[config.mk]
export PLATFORM = asap7
export DESIGN_NAME = axi_wr_slave_resp
export DESIGN_NICKNAME = d
export VERILOG_FILES = /design/src/rtl/axi_wr_slave_resp.sv
export SDC_FILE = /design/constraint.sdc
export NUM_CORES = 1
export LEC_CHECK = 0
export ABC_CLOCK_PERIOD_IN_PS = 250
export BUFFER_PORTS_ARGS = -buffer_cell BUFx3_ASAP7_75t_R
export CAP_MARGIN = 20
export CELL_PAD_IN_SITES_DETAIL_PLACEMENT = 0
export CELL_PAD_IN_SITES_GLOBAL_PLACEMENT = 1
export CORE_ASPECT_RATIO = 2
export CORE_MARGIN = 1
export CORE_UTILIZATION = 30
export CORNER = TC
export DETAILED_ROUTE_END_ITERATION = 16
export GPL_TIMING_DRIVEN = 0
export PLACE_DENSITY = 0.84
export RECOVER_POWER = 100
export SLEW_MARGIN = 30
export SYNTH_ARGS = -nofsm -noshare
export SYNTH_HDL_FRONTEND = slang
export SYNTH_SLANG_ARGS = --single-unit
[constraint.sdc]
# times in ps, capacitances in fF
create_clock -name sig_clock -period 250 [get_ports sig_clock]
set_clock_uncertainty 20 [all_clocks]
set_input_delay 50 -clock sig_clock [delete_from_list [all_inputs] [get_ports sig_clock]]
set_output_delay 50 -clock sig_clock [all_outputs]
set_load 1 [all_outputs]
[src/rtl/axi_wr_slave_resp.sv]
// ============================================================================
// Module : axi_wr_slave_resp
// Brief  : AXI write-path sink. Takes one AW burst at a time, checks the W beats
//          against it and returns one B response. Write data is not stored.
//          Optional statistics counters are enabled by AXI_WR_SLAVE_STATS_EN.
// Rev    : 1.0 - initial release
// ============================================================================
`default_nettype none

module axi_wr_slave_resp #(
  parameter int ID_WIDTH   = 4,
  parameter int ADDR_WIDTH = 32,
  parameter int DATA_WIDTH = 32,
  localparam int STRB_WIDTH = DATA_WIDTH / 8
) (
  input  logic                  sig_clock,
  input  logic                  sig_reset,
  input  logic [ID_WIDTH-1:0]   awid,
  input  logic [ADDR_WIDTH-1:0] awaddr,
  input  logic [7:0]            awlen,
  input  logic [2:0]            awsize,
  input  logic [1:0]            awburst,
  input  logic                  awvalid,
  output logic                  awready,
  input  logic [ID_WIDTH-1:0]   wid,
  input  logic [DATA_WIDTH-1:0] wdata,
  input  logic [STRB_WIDTH-1:0] wstrb,
  input  logic                  wlast,
  input  logic                  wvalid,
  output logic                  wready,
  output logic [ID_WIDTH-1:0]   bid,
  output logic [1:0]            bresp,
  output logic                  bvalid,
  input  logic                  bready
`ifdef AXI_WR_SLAVE_STATS_EN
  ,
  output logic [31:0]           stat_bursts,
  output logic [31:0]           stat_errors
`endif
);

  localparam logic [1:0] c_IDLE = 2'd0;
  localparam logic [1:0] c_DATA = 2'd1;
  localparam logic [1:0] c_RESP = 2'd2;

  logic [1:0]            state_q,   state_d;
  logic                  awready_q, awready_d;
  logic                  wready_q,  wready_d;
  logic                  bvalid_q,  bvalid_d;
  logic [ID_WIDTH-1:0]   bid_q,     bid_d;
  logic [1:0]            bresp_q,   bresp_d;
  logic [ID_WIDTH-1:0]   id_q,      id_d;
  logic [ADDR_WIDTH-1:0] addr_q,    addr_d;
  logic [7:0]            len_q,     len_d;
  logic [2:0]            size_q,    size_d;
  logic [1:0]            burst_q,   burst_d;
  logic [8:0]            cnt_q,     cnt_d;
  logic                  err_q,     err_d;

  logic [7:0] w_size_bytes;
  logic       w_aw_bad;
  logic       w_beat_bad;
  logic       w_unused;

  assign w_size_bytes = 8'd1 << awsize;
  assign w_aw_bad     = (awburst == 2'b11) || ({1'b0, w_size_bytes} > 9'(STRB_WIDTH));

  // cnt_q is the index of the beat currently being presented
  assign w_beat_bad = (wid != id_q)
                   || ( wlast && (cnt_q <  {1'b0, len_q}))
                   || (!wlast && (cnt_q == {1'b0, len_q}));

  assign w_unused = ^{wdata, wstrb, addr_q, size_q, burst_q};

  always_comb begin
    state_d   = state_q;
    awready_d = awready_q;
    wready_d  = wready_q;
    bvalid_d  = bvalid_q;
    bid_d     = bid_q;
    bresp_d   = bresp_q;
    id_d      = id_q;
    addr_d    = addr_q;
    len_d     = len_q;
    size_d    = size_q;
    burst_d   = burst_q;
    cnt_d     = cnt_q;
    err_d     = err_q;
    case (state_q)
      c_IDLE: begin
        awready_d = 1'b1;
        wready_d  = 1'b0;
        bvalid_d  = 1'b0;
        if (awvalid && awready_q) begin
          id_d      = awid;
          addr_d    = awaddr;
          len_d     = awlen;
          size_d    = awsize;
          burst_d   = awburst;
          cnt_d     = 9'd0;
          err_d     = w_aw_bad;
          awready_d = 1'b0;
          wready_d  = 1'b1;
          state_d   = c_DATA;
        end
      end
      c_DATA: begin
        if (wvalid && wready_q) begin
          if (cnt_q != 9'd256) cnt_d = cnt_q + 9'd1;
          err_d = err_q || w_beat_bad;
          if (wlast) begin
            wready_d = 1'b0;
            bvalid_d = 1'b1;
            bid_d    = id_q;
            bresp_d  = (err_q || w_beat_bad) ? 2'b10 : 2'b00;
            state_d  = c_RESP;
          end
        end
      end
      c_RESP: begin
        if (bready && bvalid_q) begin
          bvalid_d  = 1'b0;
          awready_d = 1'b1;
          state_d   = c_IDLE;
        end
      end
      default: state_d = c_IDLE;
    endcase
  end

  always_ff @(posedge sig_clock) begin
    if (sig_reset) begin
      state_q   <= c_IDLE;
      awready_q <= 1'b0;
      wready_q  <= 1'b0;
      bvalid_q  <= 1'b0;
      bid_q     <= '0;
      bresp_q   <= 2'b00;
      id_q      <= '0;
      addr_q    <= '0;
      len_q     <= 8'd0;
      size_q    <= 3'd0;
      burst_q   <= 2'b00;
      cnt_q     <= 9'd0;
      err_q     <= 1'b0;
    end else begin
      state_q   <= state_d;
      awready_q <= awready_d;
      wready_q  <= wready_d;
      bvalid_q  <= bvalid_d;
      bid_q     <= bid_d;
      bresp_q   <= bresp_d;
      id_q      <= id_d;
      addr_q    <= addr_d;
      len_q     <= len_d;
      size_q    <= size_d;
      burst_q   <= burst_d;
      cnt_q     <= cnt_d;
      err_q     <= err_d;
    end
  end

  assign awready = awready_q;
  assign wready  = wready_q;
  assign bvalid  = bvalid_q;
  assign bid     = bid_q;
  assign bresp   = bresp_q;

`ifdef AXI_WR_SLAVE_STATS_EN
  logic [31:0] bursts_q, errors_q;

  always_ff @(posedge sig_clock) begin
    if (sig_reset) begin
      bursts_q <= 32'd0;
      errors_q <= 32'd0;
    end else if (bvalid_q && bready) begin
      bursts_q <= bursts_q + 32'd1;
      if (bresp_q == 2'b10) errors_q <= errors_q + 32'd1;
    end
  end

  assign stat_bursts = bursts_q;
  assign stat_errors = errors_q;
`endif

endmodule

`default_nettype wire
* After elaboration in Yosys (flattened, before gate mapping)
Cells that the tools add are included.
** Word-level totals
- Input bits :: 95
- Output and inout bits :: 9
- Word-level logic and storage cells :: 71
- Flip-flop bits (word level) :: 33
** Cells by class
- Reductions and logical operators :: 22
- $lt $le $gt $ge :: 2
- Mux-type cells :: 24
- $add $sub $neg :: 1
- Equal/unequal tests :: 11
- Shift-type cells :: 1
** Operators by type and width (count)
- $mux 9 :: 3
- $pmux 9 s2 :: 1
- $reduce_and 4->1 :: 3
- $mux 1 :: 10
- $mux 2 :: 5
- $ne 2x2->1 const B :: 5
- $add 9x1->9 const B :: 1
- $eq 9x8->1 :: 1
- $lt 9x8->1 :: 1
- $ne 9x9->1 const B :: 1
- $reduce_and 3->1 :: 3
- $gt 8x3->1 const B :: 1
- $shl 1x3->8 const A :: 1
- $pmux 1 s2 :: 3
- $pmux 2 s3 :: 1
- $logic_and 1x1->1 :: 5
- $eq 2x2->1 const B :: 2
- $logic_or 1x1->1 :: 4
- $ne 4x4->1 :: 1
- $reduce_and 2->1 :: 2
- $reduce_bool 2->1 :: 2
- $pmux 1 s3 :: 1
- $reduce_bool 3->1 :: 1
- $eq 2x1->1 const B :: 1
- other kinds (2) :: 2

* Depth between registers and ports, before layout
Gate-level depths: netlist (run 1).
- Word-level depth :: 7
- Mapped depth :: 7
- Depth with buffers taken out :: 6

* Worst setup path before layout (run 1)
OpenSTA, ideal clock, no wires.
- Kind :: reg2reg
- Start :: reg state_q[0]
- End :: reg cnt_q[8]
- Setup time :: 20.1 ps
- Path slack :: -15.8 ps
- Cell stages (with the launch flop) :: 7
- Period minus slack after synthesis :: 265.8 ps
- Path buffers :: 0
- Required time :: 209.9 ps
- Data arrival time :: 225.7 ps
- Cell sequence :: DFFHQNx1 INVx2 AND3x1 OAI21x1 OR5x1 OAI21x1 AND3x2
** On the way
- Longest elaborated chain between the ends :: 3
- Elaborated cells on any way between the ends :: 8
- Those cells by class :: eq/ne (4); mux (1); reduce/logical (3)
** Ends and longest elaborated chain
- start: declaration :: RTL line 46 : logic [1:0] state_q, state_d;
- start signal: assignment :: RTL line 133 : state_q <= c_IDLE;
- start signal: assignment :: RTL line 147 : state_q <= state_d;
- $eq 2x1->1 / $logic_not 2->1 (equally long branches) :: RTL line 89 : case (state_q)
- $ne 2x2->1 (no line) / $reduce_bool 2->1 (equally long branches)
- $reduce_and 4->1 (no line)
- end signal: assignment :: RTL line 158 : cnt_q <= cnt_d;
- end: declaration :: RTL line 57 : logic [8:0] cnt_q, cnt_d;
Several ways; a longest one is shown, not always the timed one.
A chain may end at the register's enable or synchronous reset.

* Final worst setup path (run 1)
Ends and elaborated chain as after synthesis.

==> results.txt, run 1 <==
Fmax achieved: 3750 MHz
Mapped Cells: 193
Drt pass-1 iters: 2
Synth top cells by count: DFFHQNx1 (32), NAND2x1 (28), INVx1 (23)
Worst Setup EP: cnt_q[8]
Xor and xnor area share after synthesis: 6.60%
Top cell type by total area after synthesis: DFFHQNx1
Worst slew margin: 82.6%
Register area share after synthesis: 38.0%
Initial Utilization: 30.6%
CP Depth: 6
# diodes: 0
Root Buffer Master: BUFx4
Worst reg2reg path depth: 6
Core Area: 80.2 um2
CP Data Arrival Time: 290 ps
Max-cap violation count: 0
Total grt overflow: 0
RePlAce Congestion: 0.549
Static Leakage: 36.6 nW
Worst vdd rail ir drop: 3150 uV
Vias: 1933
Worst setup SP type: register
Worst setup margin: -16.3 ps
CP dominant cell by count: OAI21x1
WP data required: 274 ps
Dpl hpwl: 383 um
Layout area overhead: 44.5%
Buf/Inv on CP: 1
Top FF cell, synth: DFFHQNx1
CTS tree: done
Slowest stage delay, CP: 65 ps
Post-synthesis compound-gate area fraction: 22.4%
Sequence of cells on the critical path: INVx2 -> AND3x1 -> OAI21x1 -> OR5x1 -> OAI21x1 -> AND3x2
Vias in the first global route: 1873
Io pins: 104
Chip height: 14.8 um
Register bit total from synthesis: 32
Routed M3 length: 279 um
Type of the tightest min-delay check: in -> reg
Clock buffer depth: 2
Avg Vias per Cell: 5.34
Largest net degree at the start of global routing: 11
# port buffers: 34
Final layout net count: 362
WL M2: 204 um
Clock transition at path regs: 22 ps
Initial DRC Count: 33
CP delay by family, top: simple AND/OR/NAND/NOR gates
RR Endpoint: cnt_q[8]
Syn Nets: 288
Die area: 124 um2
GRT Overall Usage: 5.80%
FF-to-FF Start: state_q[0]
Routed len/inst: 1.53 um
# clock sinks: 32
Fin crit share: 107%
First-pass GRT wire length: 892 um
Share of cells above drive strength 1: 57.1%
Worst setup path class: reg -> reg
# DRC: 0
Synth warnings: 1
Syn Area/Cell: 0.127 um2
PwrDens: 10500 nW/um2
Total CTS buffers: 5
Final setup violation count: 25
DRT Wirelength: 553 um
WL M4: 53 um
Cell variety after synth: 32
Unrepaired setup endpoints after global routing: true
Final Hold Slack: 1.48 ps
CP Launch Point: state_q[0]
Synth top area cells: DFFHQNx1 (38%), NAND2x1 (10%), OA211x2 (9.5%), OA21x2 (5.0%), INVx1 (4.1%)
Hold Violations, Final: 0
Crit-path slowest cell: DFFHQNx1
Top-count cell post-synth: DFFHQNx1
Largest family of logic cells by synthesized area: simple AND/OR/NAND/NOR gates
Violated checks: negative setup slack
Minimum clock period: 266 ps
Worst slack at placement: -32.0 ps
Worst skew pair latency: 55 ps
Async set-or-reset flop fraction in the synthesized netlist: 0%
Htree depth: 2
Post-synthesis cell area: 24.5 um2
Post-synthesis simple-gate area fraction: 23.8%
Setup slack, reg-to-reg: -16 ps
Die W: 8.39 um
Outcome: finished, violations left
Slew Viols, Final: 0
Largest fanout on the critical path: 4
Row cnt: 47
Synthesized-area fraction occupied by adder cells: 1.07%
Synth top area share: 38.0%
Crit end category: register
Final ANT Viol Nets: 0
Slew at the pin closest to its max-slew limit: 55.8 ps
==> timing repair <==
item / CTS / global route
endpoints found under the hold margin: 4 / 0
resized for setup: 26 / 4
endpoints found under the setup margin: 28 / 25
pin swaps: 21 / 13
gates cloned: 2 / 0
hold buffers: 1 / 0
setup buffers: 19 / 11
==> sequential cells by signal (all words and copies together) (netlist names), 2 cells and up <==
name,flops
bid,4
cnt_q,9
id_q,4
len_q,8
state_q,2
==> layout by cell type (no fill, tap or decap), types with 6 or more instances in the layout <==
cell / Yosys / layout
INVx1: 23 / 24
NAND2x2: 0 / 12
AND3x1: 8 / 8
OA21x2: 12 / 12
AO21x1: 8 / 8
OR3x1: 6 / 6
OA211x2: 20 / 20
BUFx3: 2 / 56
DFFHQNx1: 32 / 32
BUFx2: 6 / 12
NAND2x1: 28 / 16
==> how the worst min path moves through the flow <==
stage          slack (ps)    endpoint  startpoint  depth (start not counted)
2_1_floorplan          25  state_q[0]   sig_reset                          1
3_3_place_gp           47  state_q[0]   sig_reset                          2
3_5_place_dp           47  state_q[0]   sig_reset                          2
4_1_cts               0.9  state_q[0]   sig_reset                          3
5_1_grt               0.6  state_q[0]   sig_reset                          3
6_report                1  state_q[0]   sig_reset                          3
==> worst min-delay path, cell delays in order <==
cell and delay [ps]:
BUFx2 13, BUFx3 19, AOI21x1 9
==> cell families after synthesis <==
| kind of cell | after synthesis |
|---|---|
| other | 1 |
| buffers and inverters | 35 |
| DFF | 32 |
| AOI/OAI and AO/OA | 49 |
| adders and majority gates | 2 |
| and+or+nand+nor | 64 |
| xor gates and xnor gates | 10 |
==> final cells by class <==
class	instances	area, um2
Tap cell	94	2.74
Timing Repair Buffer	67	6.21
Buffer	9	1.12
Fill cell	416	44.7
Clock inverter	1	0.0729
Inverter	26	1.17
Tie cell	1	0.0437
Sequential cell	32	9.33
Multi-Input combinational cell	125	14.0
Clock buffer	7	0.787
==> metal layers <==
metal	vias up	global-route usage, %	share of wire (%)
M7	-	0	0
M6	0	0	0
M5	0	1.82	2.7
M4	13	2.40	9.6
M3	107	11.8	50
M2	1011	12.2	37
M1	802	-	-
==> metrics by stage <==
step           instances  util, %  setup TNS (ps)  power [W]  instance area (um2)
2_1_floorplan        193        -            -132   0.000223                 24.5
3_3_place_gp         321     37.7            -474   0.000240                 30.3
3_5_place_dp         321     37.7            -501   0.000241                 30.3
4_1_cts              351     42.8            -132   0.000366                 34.3
5_1_grt              362     44.2            -320   0.000382                 35.4
6_report             362     44.2            -189   0.000371                 35.4
==> report_power, final <==
part	switching (W)	total [W]	internal, W	leakage, nW
combinational	0.0000342	0.0000894	0.0000552	28.5
clock	0.0000546	0.000113	0.0000583	1.05
sequential	0.00000813	0.000169	0.000161	7.09
Power figures use the tool's default switching activity.
==> run 2, diff against run 1 <==
- CORE_ASPECT_RATIO: 2 -> 1.4
==> results.txt, run 2 (same netlist as run 1, synthesis figures left out) <==
Outcome: finished, violations left
Violated checks: negative setup slack
Worst slack at placement: -29.0 ps
GRT Overall Usage: 5.32%
Worst setup path class: reg -> reg
Core Area: 80.2 um2
# port buffers: 34
Slew Viols, Final: 0
Biggest register: cnt_q
Multi-input logic area: 13.2 um2
Vias in the first global route: 1933
Reg area: 9.35 um2
Vias: 1841
Die W: 9.64 um
Initial DRC Count: 50
Dpl hpwl: 375 um
Root Buffer Master: BUFx2
Initial Utilization: 30.6%
Max-cap violation count: 0
Most common cell after layout, fill and taps aside: BUFx3
Post-route core utilization: 40.1%
Largest register FFs: 9
Worst slew margin: 82.4%
Chip height: 12.7 um
PwrDens: 10100 nW/um2
Hold Violations, Final: 0
Fin crit share: 107%
Worst setup SP type: register
# clock sinks: 32
Worst vdd rail ir drop: 1960 uV
Fill cells: 409
# diodes: 0
Type of the tightest min-delay check: in -> reg
Io pins: 104
Slew at the pin closest to its max-slew limit: 56.2 ps
Drt pass-1 iters: 2
WL M2: 171 um
Leading registers by flop count: cnt_q x9, len_q x8
Fmax achieved: 3730 MHz
WP data required: 269 ps
Avg Vias per Cell: 5.58
Final layout net count: 346
First-pass GRT wire length: 824 um
CTS tree: done
Final setup violation count: 11
Layout area overhead: 31.0%
Unrepaired setup endpoints after global routing: true
Routed len/inst: 1.50 um
Row cnt: 39
# DRC: 0
Crit end category: register
Worst skew pair latency: 50 ps
Routed M3 length: 272 um
Worst setup margin: -18.3 ps
Most frequent cells in the layout: BUFx3 (43), DFFHQNx1 (31), NAND2x1 (28), INVx1 (24), OA211x2 (20)
Largest fanout on the critical path: 7
WL M4: 28 um
Share of cells above drive strength 1: 50.4%
Setup TNS Final: -84.8 ps
Minimum clock period: 268 ps
Clock buffer depth: 2
CP Data Arrival Time: 288 ps
Clock transition at path regs: 28 ps
Final ANT Viol Nets: 0
Static Leakage: 31.4 nW
DRT Wirelength: 494 um
Htree depth: 2
Max Used Layer: M5
Die area: 122 um2
Largest net degree at the start of global routing: 11
Total grt overflow: 0
RePlAce Congestion: 0.487
Total CTS buffers: 5
==> run 2: cell types whose count changed in the layout (fill, tap and decap cells not counted), sizes merged <==
cell and delta:
BUF -15, INV -1
==> run 2: power breakdown <==
group | switching [W] | total, W | internal, W
clock | 0.0000504 | 0.0000858 | 0.0000354
combinational | 0.0000282 | 0.0000724 | 0.0000442
sequential | 0.00000741 | 0.000168 | 0.000160
==> run 2: worst paths after layout <==
path	startpoint	endpoint	slack, ps	depth (start not counted)
worst max-delay path	cnt_q[1]	cnt_q[8]	-18	4
worst min-delay path	sig_reset	wready	6	3
worst max register to register	cnt_q[1]	cnt_q[8]	-18	4
worst min register to register	wready	wready	49	2
==> run 2: cell type report <==
type / count / share of cell area, %
inverters: 26 / 3.63
plain buffers: 9 / 3.18
flip-flops and latches: 32 / 29.1
well taps: 78 / 7.08
repair buffers: 51 / 13.8
multi-input cells: 125 / 41.2
tie cells: 1 / 0.136
clock buffers: 8 / 1.95
==> run 2: metrics by stage <==
stage	hold WS, ps	instances	total power, W	cell area (um2)
final	5.63	330	0.000326	32.1
after global routing	0.965	330	0.000336	32.1
after CTS	3.81	326	0.000324	31.8
after detailed placement	46.8	305	0.000241	29.8
after global placement	46.3	305	0.000241	29.8
after floorplan	24.7	193	0.000223	24.5
==> run 2: layer usage <==
metal / vias to the layer above / track usage [%]
M1: 770 / -
M2: 985 / 9.46
M3: 58 / 12.0
M4: 28 / 2.13
M5: 0 / 2.10
M6: 0 / 0
M7: - / 0
==> run 2: worst max-delay path: stages (launching register included) <==
cell      delay (ps)
DFFHQNx1          75
OR3x2             52
OR5x1             64
OAI21x1           17
AND3x2            29
==> run 2: what timing repair did <==
action                                 4_1_cts  5_1_grt
setup buffers                               11        4
setup endpoints to repair                   28       20
resized for setup                           10        1
cloned                                       1        0
endpoints found under the hold margin        3        0
hold buffers                                 1        0
pin swaps                                    3        1
==> run 3, diff against run 2 <==
- RECOVER_POWER: 100 -> unset
==> results.txt, run 3 (same netlist as run 1, synthesis figures left out) <==
Hold Violations, Final: 0
Most common cell after layout, fill and taps aside: BUFx3
Final setup violation count: 11
CTS tree: done
Layout area overhead: 31.4%
Max-cap violation count: 0
Final Hold Slack: 5.63 ps
Most frequent cells in the layout: BUFx3 (50), DFFHQNx1 (31), NAND2x1 (28), INVx1 (23), OA211x2 (20)
Worst setup path class: reg -> reg
Row cnt: 39
Minimum clock period: 268 ps
Largest net degree at the start of global routing: 11
Largest fanout on the critical path: 7
Slew Viols, Final: 0
Initial DRC Count: 50
Dpl hpwl: 375 um
Avg Vias per Cell: 5.57
Die W: 9.64 um
Core Area: 80.2 um2
Drt pass-1 iters: 2
# clock sinks: 32
Htree depth: 2
Fill cells: 404
# DRC: 0
Final ANT Viol Nets: 0
Total CTS buffers: 5
Worst vdd rail ir drop: 2020 uV
Post-route core utilization: 40.2%
Worst skew pair latency: 50 ps
Outcome: finished, violations left
DRT Wirelength: 493 um
First-pass GRT wire length: 824 um
Biggest register: cnt_q
Worst slack at placement: -29.0 ps
Largest register FFs: 9
Routed len/inst: 1.49 um
Crit end category: register
GRT Overall Usage: 5.32%
Initial Utilization: 30.6%
CP Data Arrival Time: 288 ps
Unrepaired setup endpoints after global routing: true
Violated checks: negative setup slack
Share of cells above drive strength 1: 50.8%
# port buffers: 34
Fin crit share: 107%
Clock transition at path regs: 28 ps
Worst setup margin: -18.3 ps
WP data required: 269 ps
Vias: 1839
# diodes: 0
Clock buffer depth: 2
Type of the tightest min-delay check: in -> reg
Io pins: 104
Fmax achieved: 3730 MHz
Total grt overflow: 0
Vias in the first global route: 1933
Leading registers by flop count: cnt_q x9, len_q x8
Slew at the pin closest to its max-slew limit: 56.2 ps
Worst slew margin: 82.4%
Final layout net count: 346
Die area: 122 um2
Root Buffer Master: BUFx2
Chip height: 12.7 um
Worst setup SP type: register
Static Leakage: 31.9 nW
PwrDens: 10100 nW/um2
RePlAce Congestion: 0.487
## run 3: path summary, 6_finish.rpt
check	cells after the start	start	endpoint	slack, ps
worst max-delay path	4	cnt_q[1]	cnt_q[8]	-18
worst min-delay path	3	sig_reset	wready	6
worst max register to register	4	cnt_q[1]	cnt_q[8]	-18
worst min register to register	2	wready	wready	49
## run 3: critical path: stages (launching register included)
cell and delay (ps):
DFFHQNx1 75, OR3x2 52, OR5x1 64, OAI21x1 17
AND3x2 29
## run 3: metal layers
layer  vias up  wire length, um  global-route usage, %  share of wire, %
M1         770                -                      -                 -
M3          58              272                   12.0                55
M5           0               20                   2.10               4.1
M4          28               28                   2.13               5.7
M2         983              171                   9.46                35
M6           0                0                      0                 0
M7           -                0                      0                 0
## run 3: final cells by class
cell class / count / area (um2) / share of cell area, %
sequential: 32 / 9.35 / 29.0
clock buffer: 8 / 0.627 / 1.94
inverter: 26 / 1.18 / 3.66
timing repair buffer: 51 / 4.51 / 14.0
buffer: 9 / 1.04 / 3.21
tie: 1 / 0.0437 / 0.136
tap: 78 / 2.27 / 7.06
multi-input combinational: 125 / 13.2 / 41.0
## run 3: per-stage QoR
step | std cells | total power, W | cell area [um2] | TNS [ps]
after floorplan | 193 | 0.000223 | 24.5 | -132
after global placement | 305 | 0.000241 | 29.8 | -496
after detailed placement | 305 | 0.000241 | 29.8 | -477
after CTS | 326 | 0.000324 | 31.8 | -109
after global routing | 330 | 0.000336 | 32.2 | -182
final | 330 | 0.000326 | 32.2 | -84.8
## run 3: what timing repair did
item	CTS	global route
setup endpoints to repair	28	20
pin swaps	3	1
gates cloned	1	0
hold endpoints to repair	3	0
hold buffers	1	0
setup buffers	11	4
resized for setup	10	1
## run 3: report_power, final
group	leakage (nW)	internal (W)	switching, W	total, W
logic	24.1	0.0000444	0.0000282	0.0000726
registers	7.14	0.000160	0.00000752	0.000168
clock network	0.614	0.0000354	0.0000504	0.0000858
